File: src/rtl/instr_fetch_queue_if.sv
// Fetch-to-memory and fetch-to-decode signal bundle for instr_fetch_queue.
// master = fetch queue side, slave = memory/consumer side.
interface instr_fetch_queue_if #(
  parameter int ADDR_W  = 8,
  parameter int INSTR_W = 16
);
  logic [ADDR_W-1:0]  imem_addr;
  logic [INSTR_W-1:0] imem_instr;
  logic               jump_en;
  logic [ADDR_W-1:0]  jump_target;
  logic               instr_valid;
  logic               instr_ready;
  logic [INSTR_W-1:0] instr_out;
  logic [ADDR_W-1:0]  pc_out;
  logic               halt;
  logic [15:0]        perf_fetch;
  logic [15:0]        perf_stall;
  logic [15:0]        perf_flush;

  modport master (
    output imem_addr, input imem_instr,
    input  jump_en, input jump_target,
    output instr_valid, input instr_ready, output instr_out, output pc_out, output halt,
    output perf_fetch, output perf_stall, output perf_flush
  );

  modport slave (
    input  imem_addr, output imem_instr,
    output jump_en, output jump_target,
    input  instr_valid, output instr_ready, input instr_out, input pc_out, input halt,
    input  perf_fetch, input perf_stall, input perf_flush
  );
endinterface

File: src/rtl/instr_fetch_queue.sv
// Fetch PC owner plus prefetch FIFO of {address, word}; jump flush and halt-on-zero.
// Optional FETCH_PERF_EN builds saturating fetch/stall/flush counters; otherwise perf_* read 0.
module instr_fetch_queue #(
  parameter int               DEPTH    = 4,
  parameter int               ADDR_W   = 8,
  parameter int               INSTR_W  = 16,
  parameter logic [ADDR_W-1:0] RESET_PC = '0
) (
  input logic               clk,
  input logic               rst_n,
  instr_fetch_queue_if.master bus
);
  localparam int PTR_W = (DEPTH > 1) ? $clog2(DEPTH) : 1;
  localparam int CNT_W = PTR_W + 1;
  localparam logic [CNT_W-1:0] DEPTH_C = CNT_W'(DEPTH);

  logic [ADDR_W-1:0]  pc_mem   [DEPTH];
  logic [INSTR_W-1:0] word_mem [DEPTH];

  logic [ADDR_W-1:0] fetch_pc_q, fetch_pc_d;
  logic [PTR_W-1:0]  rd_ptr_q, rd_ptr_d, wr_ptr_q, wr_ptr_d;
  logic [CNT_W-1:0]  count_q, count_d;
  logic              halted_q, halted_d;
  logic              valid, push, pop;

  assign valid = (count_q != '0);
  // A jump cycle records neither a push nor a pop.
  assign pop   = valid && bus.instr_ready && !bus.jump_en;
  assign push  = !bus.jump_en && !halted_q && ((count_q < DEPTH_C) || pop);

  assign bus.imem_addr   = fetch_pc_q;
  assign bus.instr_valid = valid;
  assign bus.instr_out   = valid ? word_mem[rd_ptr_q] : '0;
  assign bus.pc_out      = valid ? pc_mem[rd_ptr_q]   : '0;
  assign bus.halt        = valid && (word_mem[rd_ptr_q] == '0);

  always_comb begin
    fetch_pc_d = fetch_pc_q;
    rd_ptr_d   = rd_ptr_q;
    wr_ptr_d   = wr_ptr_q;
    count_d    = count_q;
    halted_d   = halted_q;
    if (bus.jump_en) begin
      fetch_pc_d = bus.jump_target;
      rd_ptr_d   = '0;
      wr_ptr_d   = '0;
      count_d    = '0;
      halted_d   = 1'b0;
    end else begin
      if (push) begin
        fetch_pc_d = fetch_pc_q + ADDR_W'(1);
        wr_ptr_d   = wr_ptr_q + PTR_W'(1);
        if (bus.imem_instr == '0) halted_d = 1'b1;
      end
      if (pop) rd_ptr_d = rd_ptr_q + PTR_W'(1);
      case ({push, pop})
        2'b10:   count_d = count_q + CNT_W'(1);
        2'b01:   count_d = count_q - CNT_W'(1);
        default: count_d = count_q;
      endcase
    end
  end

  always_ff @(posedge clk or negedge rst_n) begin
    if (!rst_n) begin
      fetch_pc_q <= RESET_PC;
      rd_ptr_q   <= '0;
      wr_ptr_q   <= '0;
      count_q    <= '0;
      halted_q   <= 1'b0;
    end else begin
      fetch_pc_q <= fetch_pc_d;
      rd_ptr_q   <= rd_ptr_d;
      wr_ptr_q   <= wr_ptr_d;
      count_q    <= count_d;
      halted_q   <= halted_d;
    end
  end

  // Storage carries no reset; count_q alone decides which entries are live.
  for (genvar gi = 0; gi < DEPTH; gi++) begin : g_entry
    always_ff @(posedge clk) begin
      if (push && (wr_ptr_q == PTR_W'(gi))) begin
        pc_mem[gi]   <= fetch_pc_q;
        word_mem[gi] <= bus.imem_instr;
      end
    end
  end

`ifdef FETCH_PERF_EN
  logic [15:0] perf_fetch_q, perf_stall_q, perf_flush_q;

  always_ff @(posedge clk or negedge rst_n) begin
    if (!rst_n) begin
      perf_fetch_q <= '0;
      perf_stall_q <= '0;
      perf_flush_q <= '0;
    end else begin
      if (push && (perf_fetch_q != 16'hFFFF)) perf_fetch_q <= perf_fetch_q + 16'd1;
      if (valid && !bus.instr_ready && (perf_stall_q != 16'hFFFF))
        perf_stall_q <= perf_stall_q + 16'd1;
      if (bus.jump_en && (perf_flush_q != 16'hFFFF)) perf_flush_q <= perf_flush_q + 16'd1;
    end
  end

  assign bus.perf_fetch = perf_fetch_q;
  assign bus.perf_stall = perf_stall_q;
  assign bus.perf_flush = perf_flush_q;
`else
  assign bus.perf_fetch = 16'h0000;
  assign bus.perf_stall = 16'h0000;
  assign bus.perf_flush = 16'h0000;
`endif
endmodule

File: src/flat_wrapper.sv
// flat-port wrapper written by rule: the top's interface ports become plain ports
module instr_fetch_queue_flat 
#(
  parameter int               DEPTH    = 4,
  parameter int               ADDR_W   = 8,
  parameter int               INSTR_W  = 16,
  parameter logic [ADDR_W-1:0] RESET_PC = '0
)
  (clk, rst_n, bus_imem_addr, bus_imem_instr, bus_jump_en, bus_jump_target, bus_instr_valid, bus_instr_ready, bus_instr_out, bus_pc_out, bus_halt, bus_perf_fetch, bus_perf_stall, bus_perf_flush);
  instr_fetch_queue_if #(.ADDR_W(ADDR_W), .INSTR_W(INSTR_W)) bus_i ();
  input logic clk;
  input logic rst_n;
  output wire logic [$bits(bus_i.imem_addr)-1:0] bus_imem_addr;
  input wire logic [$bits(bus_i.imem_instr)-1:0] bus_imem_instr;
  input wire logic [$bits(bus_i.jump_en)-1:0] bus_jump_en;
  input wire logic [$bits(bus_i.jump_target)-1:0] bus_jump_target;
  output wire logic [$bits(bus_i.instr_valid)-1:0] bus_instr_valid;
  input wire logic [$bits(bus_i.instr_ready)-1:0] bus_instr_ready;
  output wire logic [$bits(bus_i.instr_out)-1:0] bus_instr_out;
  output wire logic [$bits(bus_i.pc_out)-1:0] bus_pc_out;
  output wire logic [$bits(bus_i.halt)-1:0] bus_halt;
  output wire logic [$bits(bus_i.perf_fetch)-1:0] bus_perf_fetch;
  output wire logic [$bits(bus_i.perf_stall)-1:0] bus_perf_stall;
  output wire logic [$bits(bus_i.perf_flush)-1:0] bus_perf_flush;
  assign bus_imem_addr = bus_i.imem_addr;
  assign bus_i.imem_instr = bus_imem_instr;
  assign bus_i.jump_en = bus_jump_en;
  assign bus_i.jump_target = bus_jump_target;
  assign bus_instr_valid = bus_i.instr_valid;
  assign bus_i.instr_ready = bus_instr_ready;
  assign bus_instr_out = bus_i.instr_out;
  assign bus_pc_out = bus_i.pc_out;
  assign bus_halt = bus_i.halt;
  assign bus_perf_fetch = bus_i.perf_fetch;
  assign bus_perf_stall = bus_i.perf_stall;
  assign bus_perf_flush = bus_i.perf_flush;
  instr_fetch_queue #(.DEPTH(DEPTH), .ADDR_W(ADDR_W), .INSTR_W(INSTR_W), .RESET_PC(RESET_PC)) u_core (.clk(clk), .rst_n(rst_n), .bus(bus_i));
endmodule
File: config.mk
export PLATFORM = ihp-sg13g2
export DESIGN_NAME = instr_fetch_queue_flat
export DESIGN_NICKNAME = d
export VERILOG_FILES = /design/src/rtl/instr_fetch_queue_if.sv /design/src/rtl/instr_fetch_queue.sv /design/src/flat_wrapper.sv
export SDC_FILE = /design/constraint.sdc
export NUM_CORES = 1
export LEC_CHECK = 0
export BUFFER_PORTS_ARGS = -buffer_cell sg13g2_buf_2
export CORE_ASPECT_RATIO = 0.75
export CORE_MARGIN = 24
export CORE_UTILIZATION = 39
export DETAILED_ROUTE_END_ITERATION = 7
export GPL_TIMING_DRIVEN = 0
export PLACE_DENSITY = 0.62
export SLEW_MARGIN = 10
export SYNTH_ARGS = -nofsm -noshare
export SYNTH_HDL_FRONTEND = slang
export SYNTH_SLANG_ARGS = --single-unit
File: constraint.sdc
create_clock -name clk -period 4.1 [get_ports clk]
set_input_delay 1.23 -clock clk [delete_from_list [all_inputs] [get_ports clk]]
set_output_delay 1.23 -clock clk [all_outputs]
set_load 0.005 [all_outputs]
# Word-level counts from Yosys, hierarchy flattened
# Memories as Yosys holds them, arrays and structs flattened.
# Index checks and enable logic that the tools add are counted.
[classes] add_sub_neg=5 magnitude_cmp=1 n_eq_ne=5 mux=39 reduce_logical=27
[op_table] cell="2-to-1 mux 16 bit" n=4
[op_table] cell="2-to-1 mux 8 bit" n=6
[op_table] cell="OR reduction 16 bit" n=3
[op_table] cell="logical NOT 16 bit" n=2
[op_table] cell="OR reduction 8 bit" n=3
[op_table] cell="2-to-1 mux 2 bit" n=10
[op_table] cell="2-to-1 mux 1 bit" n=17
[op_table] cell="logical AND 1 bit" n=9
[op_table] cell="adder 8 x 1 -> 8 bit, second input constant" n=1
[op_table] cell="== test 2 bit, second input constant" n=3
[op_table] cell="one-hot mux 3 bit (2 select lines)" n=1
[op_table] cell="nonzero test 2 bit" n=3
[op_table] cell="nonzero test 3 bit" n=2
[op_table] cell="adder 2 x 1 -> 2 bit, second input constant" n=2
[op_table] cell="== test 2 x 1 -> 1 bit, second input constant" n=2
[op_table] cell="adder 3 x 1 -> 3 bit, second input constant" n=1
[op_table] cell="< comparator 3 bit, second input constant" n=1
[op_table] cell="2-to-1 mux 3 bit" n=1
[op_table] cell="subtractor 3 x 1 -> 3 bit, second input constant" n=1
[op_table] cell="logical NOT 1 bit" n=2
[op_table] cell="logical NOT 2 bit" n=1
[op_table] cell="AND reduction 2 bit" n=1
[op_table] cell="logical OR 1 bit" n=1
[word_totals] ff_bits=16 ramBits=96 inputBits=28 out_inout_bits=82 wordCells=84 memories=2
[memory_table] memory="u_core.word_mem" words=4 word_bits=16 rd=1 rd_clocked_by_memory_dff=0 write_ports=1 line="instr_fetch_queue.sv:18" text="logic [INSTR_W-1:0] word_mem [DEPTH];"
[memory_table] memory="u_core.pc_mem" words=4 word_bits=8 rd=1 rd_clocked_by_memory_dff=0 write_ports=1 line="instr_fetch_queue.sv:17" text="logic [ADDR_W-1:0] pc_mem [DEPTH];"

# Longest topological paths before layout
# Gate-level depths: netlist of run 1.
[depth] ltp_word=12 depth_mapped=8 depth_no_buf=5

# Least setup slack after synthesis of run 1
# No wires, ideal clock.
[synth_timing] path_kind="reg-to-output" start="register u_core.rd_ptr_q[0]" end="output port bus_halt" t_arrival_ns=1.007 t_required_ns=2.870 setup_slack_ns=1.863 stages_incl_launch_ff=7 path_buffers=2 cell_sequence="dfrbpq_1 -> buf_8 -> buf_16 -> mux4_1 -> nor4_1 -> nand4_1 -> nor4_1"
[synth_between] elab_chain_cells=3
[synth_lines] element="from (decl)" line="instr_fetch_queue.sv:21" text="logic [PTR_W-1:0] rd_ptr_q, rd_ptr_d, wr_ptr_q, wr_ptr_d;"
[synth_lines] element="from (signal assigned)" line="instr_fetch_queue.sv:73" text="rd_ptr_q <= rd_ptr_d;"
[synth_lines] element="memory read (4 x 16 bit)"
[synth_lines] element="logical NOT 16 bit" line="instr_fetch_queue.sv:35" text="assign bus.halt = valid && (word_mem[rd_ptr_q] == '0);"
[synth_lines] element="logical AND 1 bit" line="instr_fetch_queue.sv:35"
[synth_lines] element="to (decl)" line="flat_wrapper.sv:21" text="output wire logic [$bits(bus_i.halt)-1:0] bus_halt;"
# No other way between the ends.

# Worst setup path after layout of run 1
# Same ends and word-level chain as after synthesis.

==> results of run 1 <==
## where the power goes
part	internal, uW	switching (uW)	total (uW)
Combinational	403	211	614
Clock	584	306	891
Sequential	1960	124	2080
Total	2950	641	3590
## placed cells by master (no fill, tap or decap), types with 10 or more instances in the layout
master and count:
buf_8 10, buf_2 64, dfrbpq_1 112, mux2_1 77
buf_1 77, tiehi 96, tielo 48, mux4_1 24
buf_16 21, nand2_1 15, nor2b_1 26, mux2_2 19
## area by class of cell
cell class,instances,area (um2),area share
repair buffers,79,682,0.0536
clock buffers,17,749,0.0589
plain buffers,81,969,0.0761
tie cells,144,1050,0.0821
flip-flops and latches,112,5490,0.431
inverters,3,16.3,0.00128
multi-input cells,230,3780,0.297
## through the flow
stage	hold slack (ns)	cells	util	setup WS (ns)
floorplan	0.262	570	-	1.86
global placement	0.284	630	0.465	1.38
detailed placement	0.283	649	0.470	0.934
CTS	0.291	666	0.500	0.594
global route	0.307	666	0.500	0.459
finish	0.292	666	0.500	0.676
## state kept, by name, summed over array words and instances, names as in the netlist
signal                flops
u_core.count_q            3
u_core.halted_q           1
u_core.bus.imem_addr      8
u_core.rd_ptr_q           2
u_core.pc_mem            32
u_core.word_mem          64
u_core.wr_ptr_q           2
## final timing paths
kind	startpoint	to	slack (ns)	cells past startpoint
setup / recovery	u_core.rd_ptr_q[0]	bus_halt	0.68	8
hold / removal	u_core.pc_mem[3][3]	u_core.pc_mem[3][3]	0.29	2
setup reg to reg	u_core.rd_ptr_q[0]	u_core.rd_ptr_q[1]	2.34	8
hold reg to reg	u_core.pc_mem[3][3]	u_core.pc_mem[3][3]	0.29	2
max in group asynchronous	rst_n	u_core.rd_ptr_q[0]	2.70	2
min in group asynchronous	rst_n	u_core.count_q[2]	1.37	2
## kinds of logic after synthesis
kind of cell | synth area share
mux | 0.262
flops | 0.534
compound gates | 0.0131
xor+xnor | 0.0170
simple gates | 0.0763
buf+inv | 0.0959
other cells | 0.00141
## critical path: stages (launching register included)
cell	delay, ns
dfrbpq_1	0.19
buf_8	0.12
buf_16	0.09
buf_1	0.34
mux4_1	0.38
nor4_1	0.23
nand4_1	0.23
nor4_1	0.19
buf_2	0.13
## routing by layer
metal	up-vias	track usage	wire length [um]
Metal5	-	0	0
Metal4	0	0	85
Metal3	12	0.105	9060
Metal2	1545	0.146	11000
Metal1	1898	-	-
==> impl_metrics.tcl, run 1 <==
set metrics [dict create \
    p_per_area_nw_per_um2 282 \
    core-area_um2 25500 \
    first_pass_iters 4 \
    via_per_inst 5.19 \
    grt_use_total 0.0619 \
    required_ns 2.87 \
    p_leak_uw 0.887 \
    violations "fanout limit" \
    clk_pin_slew_worst_paths_ns 0.03 \
    postCtsSetupBuffers 0 \
    numPortBuffers 60 \
    start_util 0.403 \
    cts_hold_buf 0 \
    antenna_found_initial 0 \
    setup_violations 0 \
    power_uw 3590 \
    synthTopCellsByCount "dfrbpq_1 (112), mux2_1 (77), buf_1 (58)" \
    nFillCells 1400 \
    fin_nets 696 \
    cts_root_buf "buf_8" \
    ir_drop_mv 3.74 \
    slew_headroom 0.830 \
    die_h_um 189 \
    nWellTaps 0 \
    hold_path_class "reg -> reg" \
    ys_types 35 \
    drive_gt1_frac 0.191 \
    clock.fmax_mhz 292 \
    cts_tree "built" \
    drv_cap 0 \
    rows 36 \
    synthesis.area_um2 10300 \
    io_pins 110 \
    critical_path.startpoint_type "flop" \
    period_needed_ns 3.42 \
    place.gp.congestion 0.510 \
    synthTopCellsByArea "dfrbpq_1 (53%), mux2_1 (14%), mux4_1 (8.9%)" \
    ant_nets 0 \
    numClockSinks 112 \
    cts_buffers 17 \
    slew_violations 0 \
    tightest_slew_ns 0.427 \
    drc_errors 0 \
    cts_resized 0 \
    finClkSkew_ns 0.00343 \
    die_x_um 235 \
    diodes 0 \
    final_area_um2 12700 \
    synth.top_cell.area_share 0.534 \
    area_delta_synth_final_pct 24.0 \
    placed_cell_area_um2 12000 \
    grt_pass1_wl_mm 30.5 \
    finalHoldViolCount 0 \
    drt-initial-drc-count 107 \
    drv_fanout 1 \
    endpoint_kind "output pin" \
    post_drt_wl_per_cell_um 30.3 \
    vias 3455 \
    first_global_vias 3933 \
    status "finished with violations" \
    cp_max_fo 8 \
    rsz0062_at_grt "false" \
    yosysTopAreaCell "dfrbpq_1" \
    synth-warning-count 1 \
    netlist_instances 428 \
    clk_latency_ns 0.30 \
    setup.worst_path.class "reg -> out" \
    post-dp-hpwl_mm 16.3 \
    synth_ff_type "dfrbpq_1" \
    avgSynthCellArea_um2 24.0 \
    ys_seq_elements 112 \
    fin_crit_sh 0.835 \
    dieArea_um2 44400 \
    yosysSeqAreaShare 0.534 \
    grt_start_max_net_pins 17 \
    overflow 0 \
    yosysMostFrequentCell "dfrbpq_1" \
    routed_wl_mm 20.2 \
    htreeDepth 4 \
    setup_tns_ns 0 \
    clockBufferDepth 2 \
    worstPathArrival_ns 2.19 \
]
(Power assumes the default switching activity.)
==> inputs of run 2 (changes only) <==
==> constraint.sdc (replaced) <==
create_clock -name clk -period 3.25 [get_ports clk]
set_input_delay 0.975 -clock clk [delete_from_list [all_inputs] [get_ports clk]]
set_output_delay 0.975 -clock clk [all_outputs]
set_load 0.005 [all_outputs]
==> impl_metrics.tcl, run 2 (same netlist as run 1, synthesis figures left out) <==
set metrics [dict create \
    die_x_um 235 \
    tightest_slew_ns 0.407 \
    clk_latency_ns 0.30 \
    via_per_inst 5.15 \
    overflow 0 \
    drv_fanout 1 \
    utilization 0.500 \
    die_h_um 189 \
    fin_nets 696 \
    hold_path_class "reg -> reg" \
    violations "fanout limit" \
    place.gp.congestion 0.510 \
    hold_path_startpoint "u_core.pc_mem[3][3]" \
    routed_wl_mm 20.2 \
    dieArea_um2 44400 \
    core-area_um2 25500 \
    final_cell_mix "dfrbpq_1 (112), tiehi (96), mux2_1 (77)" \
    r2r_setup_slack_ns 1.67 \
    status "finished with violations" \
    endpoint_kind "output pin" \
    cts_resized 1 \
    top_register "u_core.word_mem" \
    io_pins 110 \
    worstPathArrival_ns 2.04 \
    numPortBuffers 60 \
    drv_cap 0 \
    ant_nets 0 \
    final_area_um2 12700 \
    slew_headroom 0.838 \
    postCtsSetupBuffers 0 \
    power_frac_seq 0.581 \
    fin_crit_sh 0.927 \
    r2r-end "u_core.rd_ptr_q[1]" \
    drt-initial-drc-count 110 \
    grt_pass1_wl_mm 30.5 \
    final_common_cell "dfrbpq_1" \
    p_per_area_nw_per_um2 355 \
    nWellTaps 0 \
    rows 36 \
    ir_drop_mv 4.71 \
    diodes 0 \
    largest_reg_flops 64 \
    nFillCells 1399 \
    start_util 0.403 \
    numClockSinks 112 \
    setup_tns_ns 0 \
    cts_tree "built" \
    setup_violations 0 \
    power_uw 4530 \
    cts_buffers 17 \
    dp_slack_ns 0.339 \
    period_needed_ns 3.01 \
    cts_hold_buf 0 \
    clk_pin_slew_worst_paths_ns 0.03 \
    r2r_start "u_core.rd_ptr_q[0]" \
    grt_start_max_net_pins 17 \
    clockBufferDepth 2 \
    p_leak_uw 0.887 \
    cts_root_buf "buf_8" \
    post_drt_wl_per_cell_um 30.3 \
    drive_gt1_frac 0.192 \
    clockPowerShare 0.248 \
    first_global_vias 3933 \
    timing.final.ws_setup_ns 0.237 \
    min_to "u_core.pc_mem[3][3]" \
    required_ns 2.27 \
    post-dp-hpwl_mm 16.3 \
    antenna_found_initial 0 \
    holdPathStages 2 \
    finClkSkew_ns 0.00221 \
    area_delta_synth_final_pct 24.0 \
    clock.fmax_mhz 332 \
    rr_worst_depth 8 \
    critical_path.startpoint_type "flop" \
    power_frac_comb 0.171 \
    finalHoldViolCount 0 \
    p_sw_uw 808 \
    first_pass_iters 4 \
    rsz0062_at_grt "false" \
    cp_max_fo 8 \
    placed_cell_area_um2 12000 \
    drc_errors 0 \
    p_int_uw 3720 \
    grt_use_total 0.0619 \
    vias 3427 \
    swShare 0.179 \
    setup.worst_path.class "reg -> out" \
    slew_violations 0 \
    htreeDepth 4 \
]
## run 2: cell types whose count changed in the layout (fill, tap and decap cells not counted)
cell	previous run	this run
buf_1	77	76
buf_2	64	65
## run 2: worst max path at each step
stage / from / to / slack (ns) / cells after the start
global placement: u_core.rd_ptr_q[1] / bus_halt / 0.78 / 7
detailed placement: u_core.rd_ptr_q[0] / bus_halt / 0.34 / 8
finish: u_core.rd_ptr_q[1] / bus_halt / 0.24 / 8
global route: u_core.rd_ptr_q[1] / bus_halt / 0.04 / 8
floorplan: u_core.rd_ptr_q[0] / bus_halt / 1.27 / 6
CTS: u_core.rd_ptr_q[1] / bus_halt / 0.17 / 8
## run 2: stage by stage
step,hold slack [ns],instances
2_1_floorplan,0.262,570
3_3_place_gp,0.284,630
3_5_place_dp,0.283,649
4_1_cts,0.291,666
5_1_grt,0.307,666
6_report,0.294,666
## run 2: layout make-up
class                   count  area [um2]  area share
flip-flops and latches    112        5490       0.431
multi-input cells         230        3780       0.297
tie cells                 144        1050      0.0821
plain buffers              81         969      0.0761
clock buffers              17         749      0.0588
repair buffers             79         684      0.0537
inverters                   3        16.3     0.00128
## run 2: metal layers
| layer | global-route usage | up-vias | wire length, um |
|---|---|---|---|
| Metal1 | - | 1897 | - |
| Metal2 | 0.146 | 1522 | 11100 |
| Metal3 | 0.105 | 8 | 9050 |
| Metal4 | 0 | 0 | 20 |
| Metal5 | 0 | - | 0 |
## run 2: power groups by stage
stage               Combinational [uW]  Sequential, uW  Clock, uW
floorplan                          590            2590          0
global placement                   753            2630          0
detailed placement                 778            2650          0
CTS                                783            2630       1140
global route                       850            2670       1190
finish                             775            2630       1120
## run 2: worst max-delay path, stage by stage (launching register included)
cell      delay (ns)
dfrbpq_1        0.18
buf_4           0.14
buf_4           0.13
buf_1           0.26
mux4_1          0.25
nor4_1          0.23
nand4_1         0.24
nor4_1          0.19
buf_2           0.13
==> inputs of run 3 (changes only) <==
--- a/config.mk
+++ b/config.mk
@@ -5,6 +5,7 @@
 export SDC_FILE = /design/constraint.sdc
 export NUM_CORES = 1
 export LEC_CHECK = 0
+export ABC_AREA = 1
 export BUFFER_PORTS_ARGS = -buffer_cell sg13g2_buf_2
 export CORE_ASPECT_RATIO = 0.75
 export CORE_MARGIN = 24
==> impl_metrics.tcl, run 3 <==
set metrics [dict create \
    status "finished with violations" \
    violations "fanout limit" \
    setup_tns_ns 0 \
    netlist_instances 700 \
    cts_hold_buf 0 \
    clockPowerShare 0.202 \
    grt_start_max_net_pins 17 \
    slew_headroom 0.878 \
    synthesis.area_um2 10500 \
    via_per_inst 5.18 \
    power_uw 5580 \
    numClockSinks 112 \
    die_x_um 237 \
    clk_pin_slew_worst_paths_ns 0.03 \
    antenna_found_initial 0 \
    top_register "u_core.word_mem" \
    power_frac_comb 0.279 \
    post_drt_wl_per_cell_um 27.5 \
    yosysSeqAreaShare 0.523 \
    overflow 0 \
    cts_buffers 17 \
    final_cell_mix "nand2_1 (136), dfrbpq_1 (112), o21ai_1 (107)" \
    synth-warning-count 1 \
    drt-initial-drc-count 208 \
    setup_violations 0 \
    tightest_slew_ns 0.307 \
    period_needed_ns 3.00 \
    final_area_um2 13100 \
    drv_fanout 1 \
    endpoint_kind "output pin" \
    power_frac_seq 0.519 \
    rows 36 \
    hold_path_startpoint "u_core.pc_mem[1][7]" \
    place.gp.congestion 0.494 \
    cts_tree "built" \
    synthTopCellsByCount "nand2_1 (136), dfrbpq_1 (112), o21ai_1 (107)" \
    rsz0062_at_grt "false" \
    cp_max_fo 8 \
    hold_path_class "reg -> reg" \
    postCtsSetupBuffers 0 \
    rr_worst_depth 10 \
    clk_latency_ns 0.30 \
    required_ns 2.27 \
    largest_reg_flops 64 \
    setup.worst_path.class "reg -> out" \
    worstPathArrival_ns 2.02 \
    avgSynthCellArea_um2 15.0 \
    ant_nets 0 \
    first_pass_iters 4 \
    r2r-end "u_core.word_mem[3][15]" \
    first_global_vias 5118 \
    dieArea_um2 45100 \
    swShare 0.276 \
    yosysMostFrequentCell "nand2_1" \
    grt_pass1_wl_mm 38.7 \
    synth.top_cell.area_share 0.523 \
    ys_types 30 \
    cp-startpoint "u_core.rd_ptr_q[1]" \
    htreeDepth 4 \
    grt_use_total 0.0774 \
    core-area_um2 25700 \
    synth_ff_type "dfrbpq_1" \
    ys_seq_elements 112 \
    min_to "u_core.pc_mem[1][7]" \
    die_h_um 190 \
    final_common_cell "nand2_1" \
    critical_path.startpoint_type "flop" \
    drive_gt1_frac 0.133 \
    post-dp-hpwl_mm 21.4 \
    p_sw_uw 1540 \
    placed_cell_area_um2 12400 \
    routed_wl_mm 26.3 \
    diodes 0 \
    nFillCells 1558 \
    fin_nets 989 \
    r2r_setup_slack_ns 1.43 \
    vias 4966 \
    finalHoldViolCount 0 \
    seqCellArea_um2 5490 \
    nWellTaps 0 \
    p_per_area_nw_per_um2 426 \
    r2r_start "u_core.count_q[2]" \
    finClkSkew_ns 0.00265 \
    io_pins 110 \
    clock.fmax_mhz 334 \
    cts_root_buf "buf_8" \
    drc_errors 0 \
    start_util 0.408 \
    yosysTopAreaCell "dfrbpq_1" \
    numPortBuffers 60 \
    synthTopCellsByArea "dfrbpq_1 (52%), nand2_1 (9.4%), o21ai_1 (9.2%)" \
    multi_input_area_um2 3800 \
    p_int_uw 4040 \
    clockBufferDepth 2 \
    fin_crit_sh 0.922 \
    drv_cap 0 \
    p_leak_uw 0.848 \
    slew_violations 0 \
    holdPathStages 2 \
    area_delta_synth_final_pct 24.9 \
    ir_drop_mv 7.47 \
]
==> run 3: cell count changes in the layout (fill, tap and decap cells not counted), sizes merged, moves of 28 or more <==
cell   change
a21oi     +60
inv       +57
mux2      -92
nand2    +126
o21ai     +98
nand3     +28
nor2b     -28
nor2      +37
buf       +28
==> run 3: area by class of cell <==
type	instances	share of cell area
tie cells	144	0.0797
multi-input cells	438	0.290
clock buffers	17	0.0571
repair buffers	100	0.0639
flip-flops and latches	112	0.418
inverters	60	0.0254
plain buffers	88	0.0656
==> run 3: timing repair <==
item / 4_1_cts / 5_1_grt
setup endpoints to repair: 0 / 1
resized for setup: 0 / 2
hold endpoints to repair: 0 / 0
==> run 3: power groups by stage <==
stage | sequential, uW | combinational (uW) | clock, uW
CTS | 2890 | 1570 | 1140
floorplan | 2850 | 938 | 0
detailed placement | 2910 | 1560 | 0
global placement | 2900 | 1460 | 0
global route | 2940 | 1770 | 1190
finish | 2890 | 1560 | 1130
==> run 3: cell families after synthesis <==
group	count (synthesis)	share of synthesized area
multiplexers	4	0.00691
buffers and inverters	148	0.114
other	2	0.00138
flip-flops	112	0.523
XOR/XNOR	4	0.00553
AO/OA/AOI/OAI	178	0.160
AND/OR/NAND/NOR	252	0.190
==> run 3: worst max-delay path by stage <==
| stage | end | slack, ns | cells past startpoint |
|---|---|---|---|
| 6_report | bus_pc_out[4] | 0.25 | 10 |
| 5_1_grt | bus_pc_out[4] | 0.05 | 10 |
| 4_1_cts | bus_halt | 0.02 | 11 |
| 3_5_place_dp | bus_halt | 0.36 | 11 |
| 3_3_place_gp | bus_halt | 0.89 | 9 |
| 2_1_floorplan | u_core.pc_mem[3][5] | 1.39 | 9 |
==> run 3: routing by layer <==
layer   routed length, um  up-vias  global-route usage
Metal1                  -     2700                   -
Metal2              13000     2187               0.170
Metal3              12900       79               0.142
Metal4                487        0                   0
Metal5                  0        -                   0
==> run 3: worst max-delay path, cell delays in order (launching register included) <==
cell and delay, ns:
dfrbpq_1 0.17, buf_2 0.10, inv_2 0.05, buf_1 0.20, buf_4 0.17, buf_1 0.21
buf_1 0.21, buf_1 0.25, nand3_1 0.13, a21oi_1 0.13, buf_2 0.12
==> run 3: through the flow <==
stage	hold slack, ns	cells	util	setup WS [ns]
after floorplan	0.265	842	-	1.39
after CTS	0.288	959	0.510	0.0216
after detailed placement	0.279	942	0.480	0.361
final	0.286	959	0.510	0.253
after global routing	0.301	959	0.510	0.0454
after global placement	0.276	902	0.469	0.893
